<file path="src/rtl/seq_multiplier_if.sv">
// Operand/result handshake bundle for seq_multiplier.
// Optional feature macro: SEQ_MULT_SIGNED_EN adds the is_signed operand qualifier.
interface seq_multiplier_if #(
    parameter int unsigned WIDTH = 4
);
    logic                 in_valid;
    logic                 in_ready;
    logic [WIDTH-1:0]     a;
    logic [WIDTH-1:0]     b;
    logic                 out_valid;
    logic                 out_ready;
    logic [2*WIDTH-1:0]   result;
    logic                 busy;
`ifdef SEQ_MULT_SIGNED_EN
    logic                 is_signed;

    // Producer/consumer side
    modport master (
        output in_valid, a, b, is_signed, out_ready,
        input  in_ready, out_valid, result, busy
    );

    // Multiplier side
    modport slave (
        input  in_valid, a, b, is_signed, out_ready,
        output in_ready, out_valid, result, busy
    );
`else
    // Producer/consumer side
    modport master (
        output in_valid, a, b, out_ready,
        input  in_ready, out_valid, result, busy
    );

    // Multiplier side
    modport slave (
        input  in_valid, a, b, out_ready,
        output in_ready, out_valid, result, busy
    );
`endif
endinterface

</file>
<file path="src/rtl/seq_multiplier.sv">
// Sequential shift-add multiplier: one partial product per cycle, WIDTH cycles per product,
// valid/ready on both sides. The accumulator shifts right so the adder only spans the
// upper WIDTH+1 bits.
// Optional feature macro: SEQ_MULT_SIGNED_EN (two's complement operands when is_signed=1).
module seq_multiplier #(
    parameter int unsigned WIDTH = 4
) (
    input  logic            clk,
    input  logic            rst_n,
    seq_multiplier_if.slave bus
);
    localparam int unsigned CNT_W = $clog2(WIDTH + 1);
    localparam int unsigned RES_W = 2 * WIDTH;

    typedef enum logic [1:0] {
        IDLE = 2'd0,
        CALC = 2'd1,
        DONE = 2'd2
    } state_t;

    state_t             state_q;
    state_t             state_d;
    logic               in_ready_q;
    logic               out_valid_q;
    logic               busy_q;
    logic               accept_c;
    logic               last_c;

    logic [WIDTH-1:0]   mcand_q;
    logic [WIDTH-1:0]   mplier_q;
    logic [RES_W-1:0]   acc_q;
    logic [RES_W-1:0]   acc_c;
    logic [RES_W-1:0]   prod_c;
    logic [RES_W-1:0]   result_q;
    logic [CNT_W-1:0]   cnt_q;
    logic [WIDTH:0]     sum_c;
    logic [WIDTH-1:0]   a_mag_c;
    logic [WIDTH-1:0]   b_mag_c;

`ifdef SEQ_MULT_SIGNED_EN
    logic               neg_q;
    logic               neg_c;
`endif

    // Next-state decode plus accept/last-step strobes
    always_comb begin
        state_d  = state_q;
        accept_c = 1'b0;
        last_c   = 1'b0;
        case (state_q)
            IDLE: begin
                if (bus.in_valid && in_ready_q) begin
                    accept_c = 1'b1;
                    state_d  = CALC;
                end
            end
            CALC: begin
                if (cnt_q == CNT_W'(WIDTH - 1)) begin
                    last_c  = 1'b1;
                    state_d = DONE;
                end
            end
            DONE: begin
                if (bus.out_ready) begin
                    state_d = IDLE;
                end
            end
            default: begin
                state_d = IDLE;
            end
        endcase
    end

    // State register with registered handshake/status flags derived from the next state
    always_ff @(posedge clk) begin
        if (!rst_n) begin
            state_q     <= IDLE;
            in_ready_q  <= 1'b1;
            out_valid_q <= 1'b0;
            busy_q      <= 1'b0;
        end else begin
            state_q     <= state_d;
            in_ready_q  <= (state_d == IDLE);
            out_valid_q <= (state_d == DONE);
            busy_q      <= (state_d != IDLE);
        end
    end

    // Operand magnitudes and product sign captured at accept
`ifdef SEQ_MULT_SIGNED_EN
    always_comb begin
        a_mag_c = bus.a;
        b_mag_c = bus.b;
        neg_c   = 1'b0;
        if (bus.is_signed) begin
            if (bus.a[WIDTH-1]) a_mag_c = WIDTH'(-bus.a);
            if (bus.b[WIDTH-1]) b_mag_c = WIDTH'(-bus.b);
            neg_c = bus.a[WIDTH-1] ^ bus.b[WIDTH-1];
        end
    end
`else
    always_comb begin
        a_mag_c = bus.a;
        b_mag_c = bus.b;
    end
`endif

    // One add on the upper slice, then shift the whole accumulator right by one
    always_comb begin
        sum_c = {1'b0, acc_q[RES_W-1:WIDTH]} + (mplier_q[0] ? {1'b0, mcand_q} : '0);
        acc_c = {sum_c, acc_q[WIDTH-1:1]};
`ifdef SEQ_MULT_SIGNED_EN
        prod_c = neg_q ? RES_W'(-acc_c) : acc_c;
`else
        prod_c = acc_c;
`endif
    end

    // Datapath: latch operands on accept, iterate in CALC, load result on the final step
    always_ff @(posedge clk) begin
        if (!rst_n) begin
            mcand_q  <= '0;
            mplier_q <= '0;
            acc_q    <= '0;
            cnt_q    <= '0;
            result_q <= '0;
`ifdef SEQ_MULT_SIGNED_EN
            neg_q    <= 1'b0;
`endif
        end else if (accept_c) begin
            mcand_q  <= a_mag_c;
            mplier_q <= b_mag_c;
            acc_q    <= '0;
            cnt_q    <= '0;
`ifdef SEQ_MULT_SIGNED_EN
            neg_q    <= neg_c;
`endif
        end else if (state_q == CALC) begin
            acc_q    <= acc_c;
            mplier_q <= mplier_q >> 1;
            cnt_q    <= cnt_q + CNT_W'(1);
            if (last_c) begin
                result_q <= prod_c;
            end
        end
    end

    assign bus.in_ready  = in_ready_q;
    assign bus.out_valid = out_valid_q;
    assign bus.busy      = busy_q;
    assign bus.result    = result_q;

endmodule

</file>
<file path="src/flat_wrapper.sv">
// flat-port wrapper written by rule: the top's interface ports become plain ports
module seq_multiplier_flat 
#(
    parameter int unsigned WIDTH = 4
)
  (clk, rst_n, bus_in_valid, bus_a, bus_b, bus_out_ready, bus_in_ready, bus_out_valid, bus_result, bus_busy);
  seq_multiplier_if #(.WIDTH(WIDTH)) bus_i ();
  input  logic clk;
  input  logic rst_n;
  input wire logic [$bits(bus_i.in_valid)-1:0] bus_in_valid;
  input wire logic [$bits(bus_i.a)-1:0] bus_a;
  input wire logic [$bits(bus_i.b)-1:0] bus_b;
  input wire logic [$bits(bus_i.out_ready)-1:0] bus_out_ready;
  output wire logic [$bits(bus_i.in_ready)-1:0] bus_in_ready;
  output wire logic [$bits(bus_i.out_valid)-1:0] bus_out_valid;
  output wire logic [$bits(bus_i.result)-1:0] bus_result;
  output wire logic [$bits(bus_i.busy)-1:0] bus_busy;
  assign bus_i.in_valid = bus_in_valid;
  assign bus_i.a = bus_a;
  assign bus_i.b = bus_b;
  assign bus_i.out_ready = bus_out_ready;
  assign bus_in_ready = bus_i.in_ready;
  assign bus_out_valid = bus_i.out_valid;
  assign bus_result = bus_i.result;
  assign bus_busy = bus_i.busy;
  seq_multiplier #(.WIDTH(WIDTH)) u_core (.clk(clk), .rst_n(rst_n), .bus(bus_i));
endmodule
</file>
<file path="config.mk">
export PLATFORM = ihp-sg13g2
export DESIGN_NAME = seq_multiplier_flat
export DESIGN_NICKNAME = d
export VERILOG_FILES = /design/src/rtl/seq_multiplier_if.sv /design/src/rtl/seq_multiplier.sv /design/src/flat_wrapper.sv
export SDC_FILE = /design/constraint.sdc
export NUM_CORES = 1
export LEC_CHECK = 0
export ABC_AREA = 1
export BUFFER_PORTS_ARGS = -buffer_cell sg13g2_buf_2
export CAP_MARGIN = 30
export CORE_MARGIN = 24
export CORE_UTILIZATION = 40
export DETAILED_ROUTE_END_ITERATION = 16
export HOLD_SLACK_MARGIN = 0.1
export PLACE_DENSITY = 0.73
export SLEW_MARGIN = 20
export SYNTH_ARGS = -nofsm -noshare
export SYNTH_HDL_FRONTEND = slang
export SYNTH_SLANG_ARGS = --single-unit
</file>
<file path="constraint.sdc">
create_clock -name clk -period 1 [get_ports clk]
set_clock_uncertainty 0.2 [all_clocks]
set_input_delay 0.1 -clock clk [delete_from_list [all_inputs] [get_ports clk]]
set_output_delay 0.1 -clock clk [all_outputs]
set_load 0.005 [all_outputs]
</file>
-- Yosys cells after proc, flatten, opt, wreduce, memory -nomap -nowiden
Index checks and enable logic that the tools add are counted.
- equality and inequality tests: 4
- add/sub/neg operators: 2
- muxes and demuxes: 11
- reductions and logical operators: 7
- bitwise operators: 2
- operator list (cell ; number):
    two-way mux 4 bit ; 3
    two-way mux 2 bit ; 3
    one-hot mux 2 bit (3 select lines) ; 1
    adder 4 x 5 -> 5 bit ; 1
    == test 2 bit (second input constant) ; 2
    logical NOT 2 bit ; 2
    two-way mux 1 bit ; 4
    nonzero test 2 bit ; 2
    adder 3 x 1 -> 3 bit (second input constant) ; 1
    == test 3 x 2 -> 1 bit (second input constant) ; 1
    AND reduction 3 bit ; 1
    == test 2 x 1 -> 1 bit (second input constant) ; 1
    inverter 1 bit ; 2
    OR reduction 2 bit ; 1
    logical AND 1 bit ; 1
- flip-flop bits (word level): 32
- bits of input ports: 12
- output and inout bits: 11
- word-level logic and storage cells: 35

-- Logic depth before layout (Yosys ltp)
Gate-level depths: netlist of run 1.
- depth after elaboration: 5
- gate-level depth with buffers: 8
- depth with buffers taken out: 8

-- Worst setup path before layout of run 1
Ideal clock, no wire load.
- kind: reg2reg
- start point: register u_core.mplier_q[0]
- end point: register u_core.acc_q[6]
- path slack: -0.131 ns
- required time: 0.674 ns
- arrival time: 0.805 ns
- stages on the path, launching flop included: 9
- clock period less this slack: 1.131 ns
- setup time: 0.126 ns
- path through: dfrbpq_1 > buf_8 > nand3_1 > o21ai_1 > nand2_1 > nand2_1 > nand2_1 > nand2_1 > a21oi_1
- longest elaborated chain between the ends: 2
- ends and longest elaborated chain (what ; line ; text):
    start, declared ; seq_multiplier.sv:30 ; logic [WIDTH-1:0] mplier_q;
    start signal, assigned ; seq_multiplier.sv:132 ; mplier_q <= b_mag_c;
    start signal, assigned ; seq_multiplier.sv:140 ; mplier_q <= mplier_q >> 1;
    two-way mux 4 bit ; seq_multiplier.sv:110 ; sum_c = {1'b0, acc_q[RES_W-1:WIDTH]} + (mplier_q[0] ? {1'b0, mcand_q} : '0);
    adder 4 x 5 -> 5 bit ; seq_multiplier.sv:110 ;
    end signal, assigned ; seq_multiplier.sv:124 ; acc_q <= '0;
    end signal, assigned ; seq_multiplier.sv:133 ; acc_q <= '0;
    end signal, assigned ; seq_multiplier.sv:139 ; acc_q <= acc_c;
    end, declared ; seq_multiplier.sv:31 ; logic [RES_W-1:0] acc_q;
No other way between the ends.
A chain may end at the register's enable or synchronous reset.

-- Final worst setup path of run 1
- start point: register u_core.state_q[1]
- end point: register u_core.acc_q[7]
- longest elaborated chain between the ends: 3
- elaborated cells on any way between the ends: 4
- classes of those cells: 1 x eq/ne; 1 x mux; 2 x reduce/logical
- ends and longest elaborated chain (what ; line ; text):
    start, declared ; seq_multiplier.sv:21 ; state_t state_q;
    start signal, assigned ; seq_multiplier.sv:82 ; state_q <= state_d;
    logical NOT 2 bit ; seq_multiplier.sv:50 ; case (state_q)
    two-way mux 1 bit ; seq_multiplier.sv:50 ;
    OR reduction 2 bit (no line) ; - ;
Several ways; a longest one is shown, not always the timed one.

==> impl_metrics.py, run 1 <==
metrics = {
    "yosys": {
        "ys_warn_count": 1,
        "ys_types": 21,
        "synth.top_cell.area_share_pct": 58.8,
        "synth_seq_cells": 30,
        "yosys-top-cells-area": "dfrbpq_1 59%, a21oi_1 9.1%, o21ai_1 6.5%",
        "synth_top_flop_cell": "dfrbpq_1",
        "syn_avg_cell_area_um2": 17.0,
        "syn_area_um2": 2500,
        "synth_top_cell_by_area": "dfrbpq_1",
        "yosysMostFrequentCell": "dfrbpq_1",
        "syn_inst": 147,
        "ys_seq_area_share_pct": 58.8,
        "synth_common_cells": "30 x dfrbpq_1, 25 x a21oi_1, 18 x o21ai_1, 15 x inv_1, 13 x nand2_1",
    },
    "global_route": {
        "track_usage_pct": 4.61,
        "grt_max_degree": 9,
        "grt-ovfl-total": 0,
        "antenna_found_initial": 0,
        "grt_pass1_vias": 1306,
        "grt_pass1_wl_mm": 7.97,
    },
    "placement": {
        "routabilityCongestion": 0.487,
        "dp_hpwl_mm": 3.39,
        "io_buffers": 22,
    },
    "cts": {
        "htreeDepth": 3,
        "cts_buffer_depth": 2,
        "numCtsBuffers": 9,
        "clk_pin_slew_ns": 0.04,
        "cts_tree": "built",
        "cts_num_sinks": 30,
        "insertion_delay_ns": 0.22,
        "cts_root_buf": "buf_4",
    },
    "setup_path": {
        "crit_type": "register to register",
        "critPathTopFamily": "buffers and inverters",
        "required_ns": 0.89,
        "crit_path_top_delay_cell": "dfrbpq_2",
        "critPathArrivalTime_ns": 1.02,
        "crit_chain": "nor2_2 > nand3_1 > buf_1 > inv_2 > nor2_2 > buf_2 > o21ai_1 > a21oi_2",
        "worst-path-buf-inv": 3,
        "max_stage_delay_ns": 0.20,
        "cpMostUsedCell": "nor2_2",
        "critPathLaunchType": "register",
        "crit_path_end_kind": "register",
        "ff2ff_setup_slack_ns": -0.13,
        "crit_start": "u_core.state_q[1]",
        "crit_fanout": 5,
        "rr_startpoint": "u_core.state_q[1]",
    },
    "die": {
        "fp.dieW_um": 127,
        "die_area_um2": 16100,
        "pin_count": 23,
        "initial_core_util_pct": 42.0,
        "fp.coreArea_um2": 5950,
        "tap-cell-count": 0,
        "rows": 20,
        "die_y_um": 127,
    },
    "status": {
        "violations": "negative hold slack, negative setup slack",
        "status": "complete, but fails checks",
    },
    "sta": {
        "rsz0062_at_grt": "yes",
        "setup_ws_ns": -0.126,
        "hold-worst-slack_ns": -0.0150,
        "max_freq_mhz": 888,
        "worst_pin_slew_ns": 0.144,
        "slew_headroom_pct": 94.3,
        "finalHoldViolations": 1,
        "final_max_slew_viol_count": 0,
        "period_needed_ns": 1.13,
        "finalCritPeriodShare_pct": 113,
        "setup_violations": 26,
        "drv_fanout": 0,
    },
    "cells_and_area": {
        "nets": 277,
        "utilization_pct": 64.1,
        "area_growth_pct": 52.5,
        "num_antenna_cells": 0,
        "drive_above_1_share_pct": 32.2,
    },
    "power": {
        "power_density_nw_per_um2": 712,
        "irDropWorstVdd_mv": 5.04,
        "leakage_nw": 159,
    },
    "route": {
        "drt_wl_total_mm": 5.24,
        "vias_per_cell": 4.90,
        "final_antenna_net_count": 0,
        "drc_errors": 0,
        "via_count": 1324,
        "wire_per_inst_um": 19.4,
        "first_pass_iters": 4,
        "drt_first_iter_violations": 76,
    },
    "worst_hold_path": {
        "min_path_type": "primary input to register",
        "hold_path.startpoint": "rst_n",
    },
    "flow_run": {
        "maxCapViolCount": 0,
    },
}
## state kept, by name, indices dropped and copies added (netlist names)
name and flops:
u_core.state_q 2, u_core.acc_q 7, u_core.mplier_q 4, u_core.cnt_q 3, u_core.mcand_q 4, u_core.bus.busy 1, u_core.bus.result 8, u_core.bus.in_ready 1
## cell usage in the layout (no fill, tap or decap), types with 2 or more instances in the layout
master         synthesis  layout
inv_4                  1       2
nor2b_1                7       4
nand3b_1               2       2
dfrbpq_2               0       4
a21oi_1               25      17
buf_8                  2       5
nand2_1               13       3
o21ai_1               18      18
a221oi_1               3       3
nor2_2                 2       6
buf_4                  0      10
inv_2                  2       5
nor2_1                10       6
buf_2                  0      31
a21oi_2                1       9
inv_1                 15      13
dlygate4sd3_1          0      12
nor2b_2                0       3
nand2_2                0      10
buf_1                  3      39
nand3_1                7       7
dfrbpq_1              30      26
tiehi                  1      30
nor3_2                 0       2
## power by group
| group | internal, mW | switching [mW] |
|---|---|---|
| clock network | 0.391 | 0.311 |
| registers | 1.70 | 0.0273 |
| logic | 0.145 | 0.145 |
| total | 2.23 | 0.484 |
## metal layers
| layer | GRT usage [%] | wire length [um] |
|---|---|---|
| Metal5 | 0 | 0 |
| Metal3 | 6.29 | 1860 |
| Metal4 | 0 | 226 |
| Metal2 | 13.0 | 3160 |
## cells by family (layout without fill, tap and decap cells)
family,Yosys count,in the layout,synth area share [%]
AOI/OAI and AO/OA,48,48,18.4
and+or+nand+nor,43,43,14.4
DFF,30,30,58.8
buffers and inverters,23,117,7.04
xor gates and xnor gates,2,2,1.16
other,1,30,0.290
## final timing paths
path | end | cells past startpoint
setup / recovery | u_core.acc_q[7] | 8
hold / removal | u_core.acc_q[3] | 5
setup reg to reg | u_core.acc_q[7] | 8
hold reg to reg | u_core.acc_q[1] | 2
## through the flow
stage	total power, mW	cell area, um^2	instances	worst slack, ns	setup TNS (ns)
global placement	1.93	3160	230	-0.0809	-1.02
finish	2.72	3810	270	-0.126	-2.03
CTS	2.71	3700	263	-0.111	-1.53
floorplan	1.85	2720	176	-0.123	-1.05
detailed placement	1.93	3160	230	-0.136	-1.77
global route	2.84	3810	270	-0.192	-3.76
## area by class of cell
| class | instances | area (um^2) |
|---|---|---|
| inverters | 18 | 118 |
| tie cells | 30 | 218 |
| fillers | 299 | 2140 |
| clock inverters | 2 | 10.9 |
| multi-input cells | 93 | 967 |
| flip-flops and latches | 30 | 1480 |
| repair buffers | 83 | 856 |
| clock buffers | 14 | 167 |
## worst min-delay path, stage by stage
cell and delay (ns):
buf_2 0.06, inv_1 0.06, nor2_2 0.07, o21ai_1 0.05, a21oi_1 0.03
## timing repair
item | 4_1_cts | 5_1_grt
setup buffers | 8 | 8
gates resized for setup | 34 | 11
pin swaps | 14 | 8
endpoints found under the hold margin | 30 | 29
setup endpoints to repair | 29 | 29
hold buffers | 11 | 2
Note: power is estimated with default switching activity, not from simulation.
==> run 2: changes to the inputs <==
Settings changed: CELL_PAD_IN_SITES_DETAIL_PLACEMENT set to 0, CELL_PAD_IN_SITES_GLOBAL_PLACEMENT set to 1, PLACE_DENSITY 0.73 to 0.86.
==> impl_metrics.py, run 2 (synthesized netlist as in run 1, its figures left out) <==
metrics = {
    "cts": {
        "numCtsBuffers": 9,
        "htreeDepth": 3,
        "cts_tree": "built",
        "clk_pin_slew_ns": 0.04,
        "cts_buffer_depth": 2,
        "cts_num_sinks": 30,
        "hold_buffers": 10,
        "cts_root_buf": "buf_4",
        "insertion_delay_ns": 0.22,
    },
    "global_route": {
        "grt-ovfl-total": 0,
        "track_usage_pct": 4.67,
        "grt_pass1_wl_mm": 8.02,
        "grt_pass1_vias": 1314,
        "grt_max_degree": 9,
        "antenna_found_initial": 0,
    },
    "sta": {
        "finalCritPeriodShare_pct": 109,
        "max_freq_mhz": 919,
        "setup_ws_ns": -0.0879,
        "period_needed_ns": 1.09,
        "worst_pin_slew_ns": 0.167,
        "final_max_slew_viol_count": 0,
        "hold-worst-slack_ns": 0.0350,
        "setup_violations": 25,
        "slew_headroom_pct": 93.4,
        "finalHoldViolations": 0,
        "rsz0062_at_grt": "yes",
        "drv_fanout": 0,
    },
    "route": {
        "vias_per_cell": 4.91,
        "drc_errors": 0,
        "drt_first_iter_violations": 68,
        "drt_wl_total_mm": 4.87,
        "wire_per_inst_um": 18.7,
        "final_antenna_net_count": 0,
        "via_count": 1277,
        "first_pass_iters": 4,
    },
    "flow_run": {
        "maxCapViolCount": 0,
    },
    "setup_path": {
        "worst-path-buf-inv": 0,
        "max_stage_delay_ns": 0.21,
        "critPathLaunchType": "register",
        "crit_chain": "nand3_1 > o21ai_1 > nand2_2 > nand3_1 > nand2_2 > a21oi_1",
        "crit_type": "register to register",
        "rr_startpoint": "u_core.mplier_q[0]",
        "crit_path_top_delay_cell": "dfrbpq_2",
        "critPathArrivalTime_ns": 0.99,
        "crit_path_end_kind": "register",
        "crit_fanout": 6,
        "crit_start": "u_core.mplier_q[0]",
        "critPathTopFamily": "simple AND/OR/NAND/NOR gates",
        "ff2ff_setup_slack_ns": -0.09,
        "required_ns": 0.90,
    },
    "status": {
        "violations": "negative setup slack",
        "status": "complete, but fails checks",
    },
    "placement": {
        "dp_hpwl_mm": 3.65,
        "routabilityCongestion": 0.507,
        "io_buffers": 22,
    },
    "die": {
        "fp.coreArea_um2": 5950,
        "rows": 20,
        "die_area_um2": 16100,
        "fp.dieW_um": 127,
        "tap-cell-count": 0,
        "die_y_um": 127,
        "pin_count": 23,
        "initial_core_util_pct": 42.0,
    },
    "worst_hold_path": {
        "min_path_type": "primary input to register",
        "hold_path.startpoint": "bus_in_valid",
    },
    "cells_and_area": {
        "nets": 267,
        "drive_above_1_share_pct": 27.7,
        "largest_reg_flops": 8,
        "final_common_cell": "buf_1",
        "utilization_pct": 61.5,
        "num_antenna_cells": 0,
        "fillers": 324,
        "final_cell_mix": "35 x buf_1, 30 x tiehi, 27 x buf_2",
        "area_growth_pct": 46.4,
    },
    "power": {
        "irDropWorstVdd_mv": 3.41,
        "leakage_nw": 164,
        "totalPowerFinal_mw": 2.67,
        "power_density_nw_per_um2": 730,
    },
}
==> run 2: tightest hold or removal path, delay by kind of cell <==
| family | cells | cell delay (ns) |
|---|---|---|
| buffers and inverters | 2 | 0.18 |
| and+or+nand+nor | 1 | 0.06 |
| AOI/OAI and AO/OA | 1 | 0.08 |
==> run 2: path summary, 6_finish.rpt <==
path,endpoint,cells past startpoint
worst min register to register,u_core.acc_q[1],2
worst max register to register,u_core.acc_q[7],6
worst max-delay path,u_core.acc_q[7],6
worst min-delay path,u_core.state_q[0],4
==> run 2: final cells by class <==
cell class	instances	area (um^2)	area share [%]
repair buffers	73	758	20.7
flip-flops and latches	30	1480	40.4
clock inverters	2	10.9	0.297
multi-input cells	93	914	25.0
tie cells	30	218	5.95
clock buffers	14	167	4.56
inverters	18	114	3.12
==> run 2: repair_timing <==
item | CTS | global route
setup endpoints to repair | 28 | 30
hold endpoints to repair | 30 | 7
pin swaps | 3 | 8
setup buffers | 8 | 2
gates resized for setup | 19 | 11
==> run 2: per-layer routing <==
| metal | vias to the layer above | GRT usage [%] | share of wire, % | wire, um |
|---|---|---|---|---|
| Metal4 | 0 | 0.117 | 1.8 | 89 |
| Metal2 | 544 | 12.6 | 61 | 2980 |
| Metal3 | 22 | 6.69 | 37 | 1800 |
| Metal5 | - | 0 | 0 | 0 |
| Metal1 | 711 | - | - | - |
==> run 2: where the power goes <==
group | switching, mW | internal, mW
combinational | 0.132 | 0.128
sequential | 0.0256 | 1.70
clock | 0.300 | 0.390
total | 0.457 | 2.21
==> run 2: through the flow <==
stage / area (um^2) / setup TNS [ns] / setup slack [ns] / std cells
after CTS: 3610 / -0.940 / -0.0728 / 258
after floorplan: 2720 / -1.05 / -0.123 / 176
after detailed placement: 3110 / -1.29 / -0.163 / 224
after global routing: 3660 / -2.97 / -0.156 / 260
final: 3660 / -1.23 / -0.0879 / 260
after global placement: 3110 / -0.614 / -0.0871 / 224
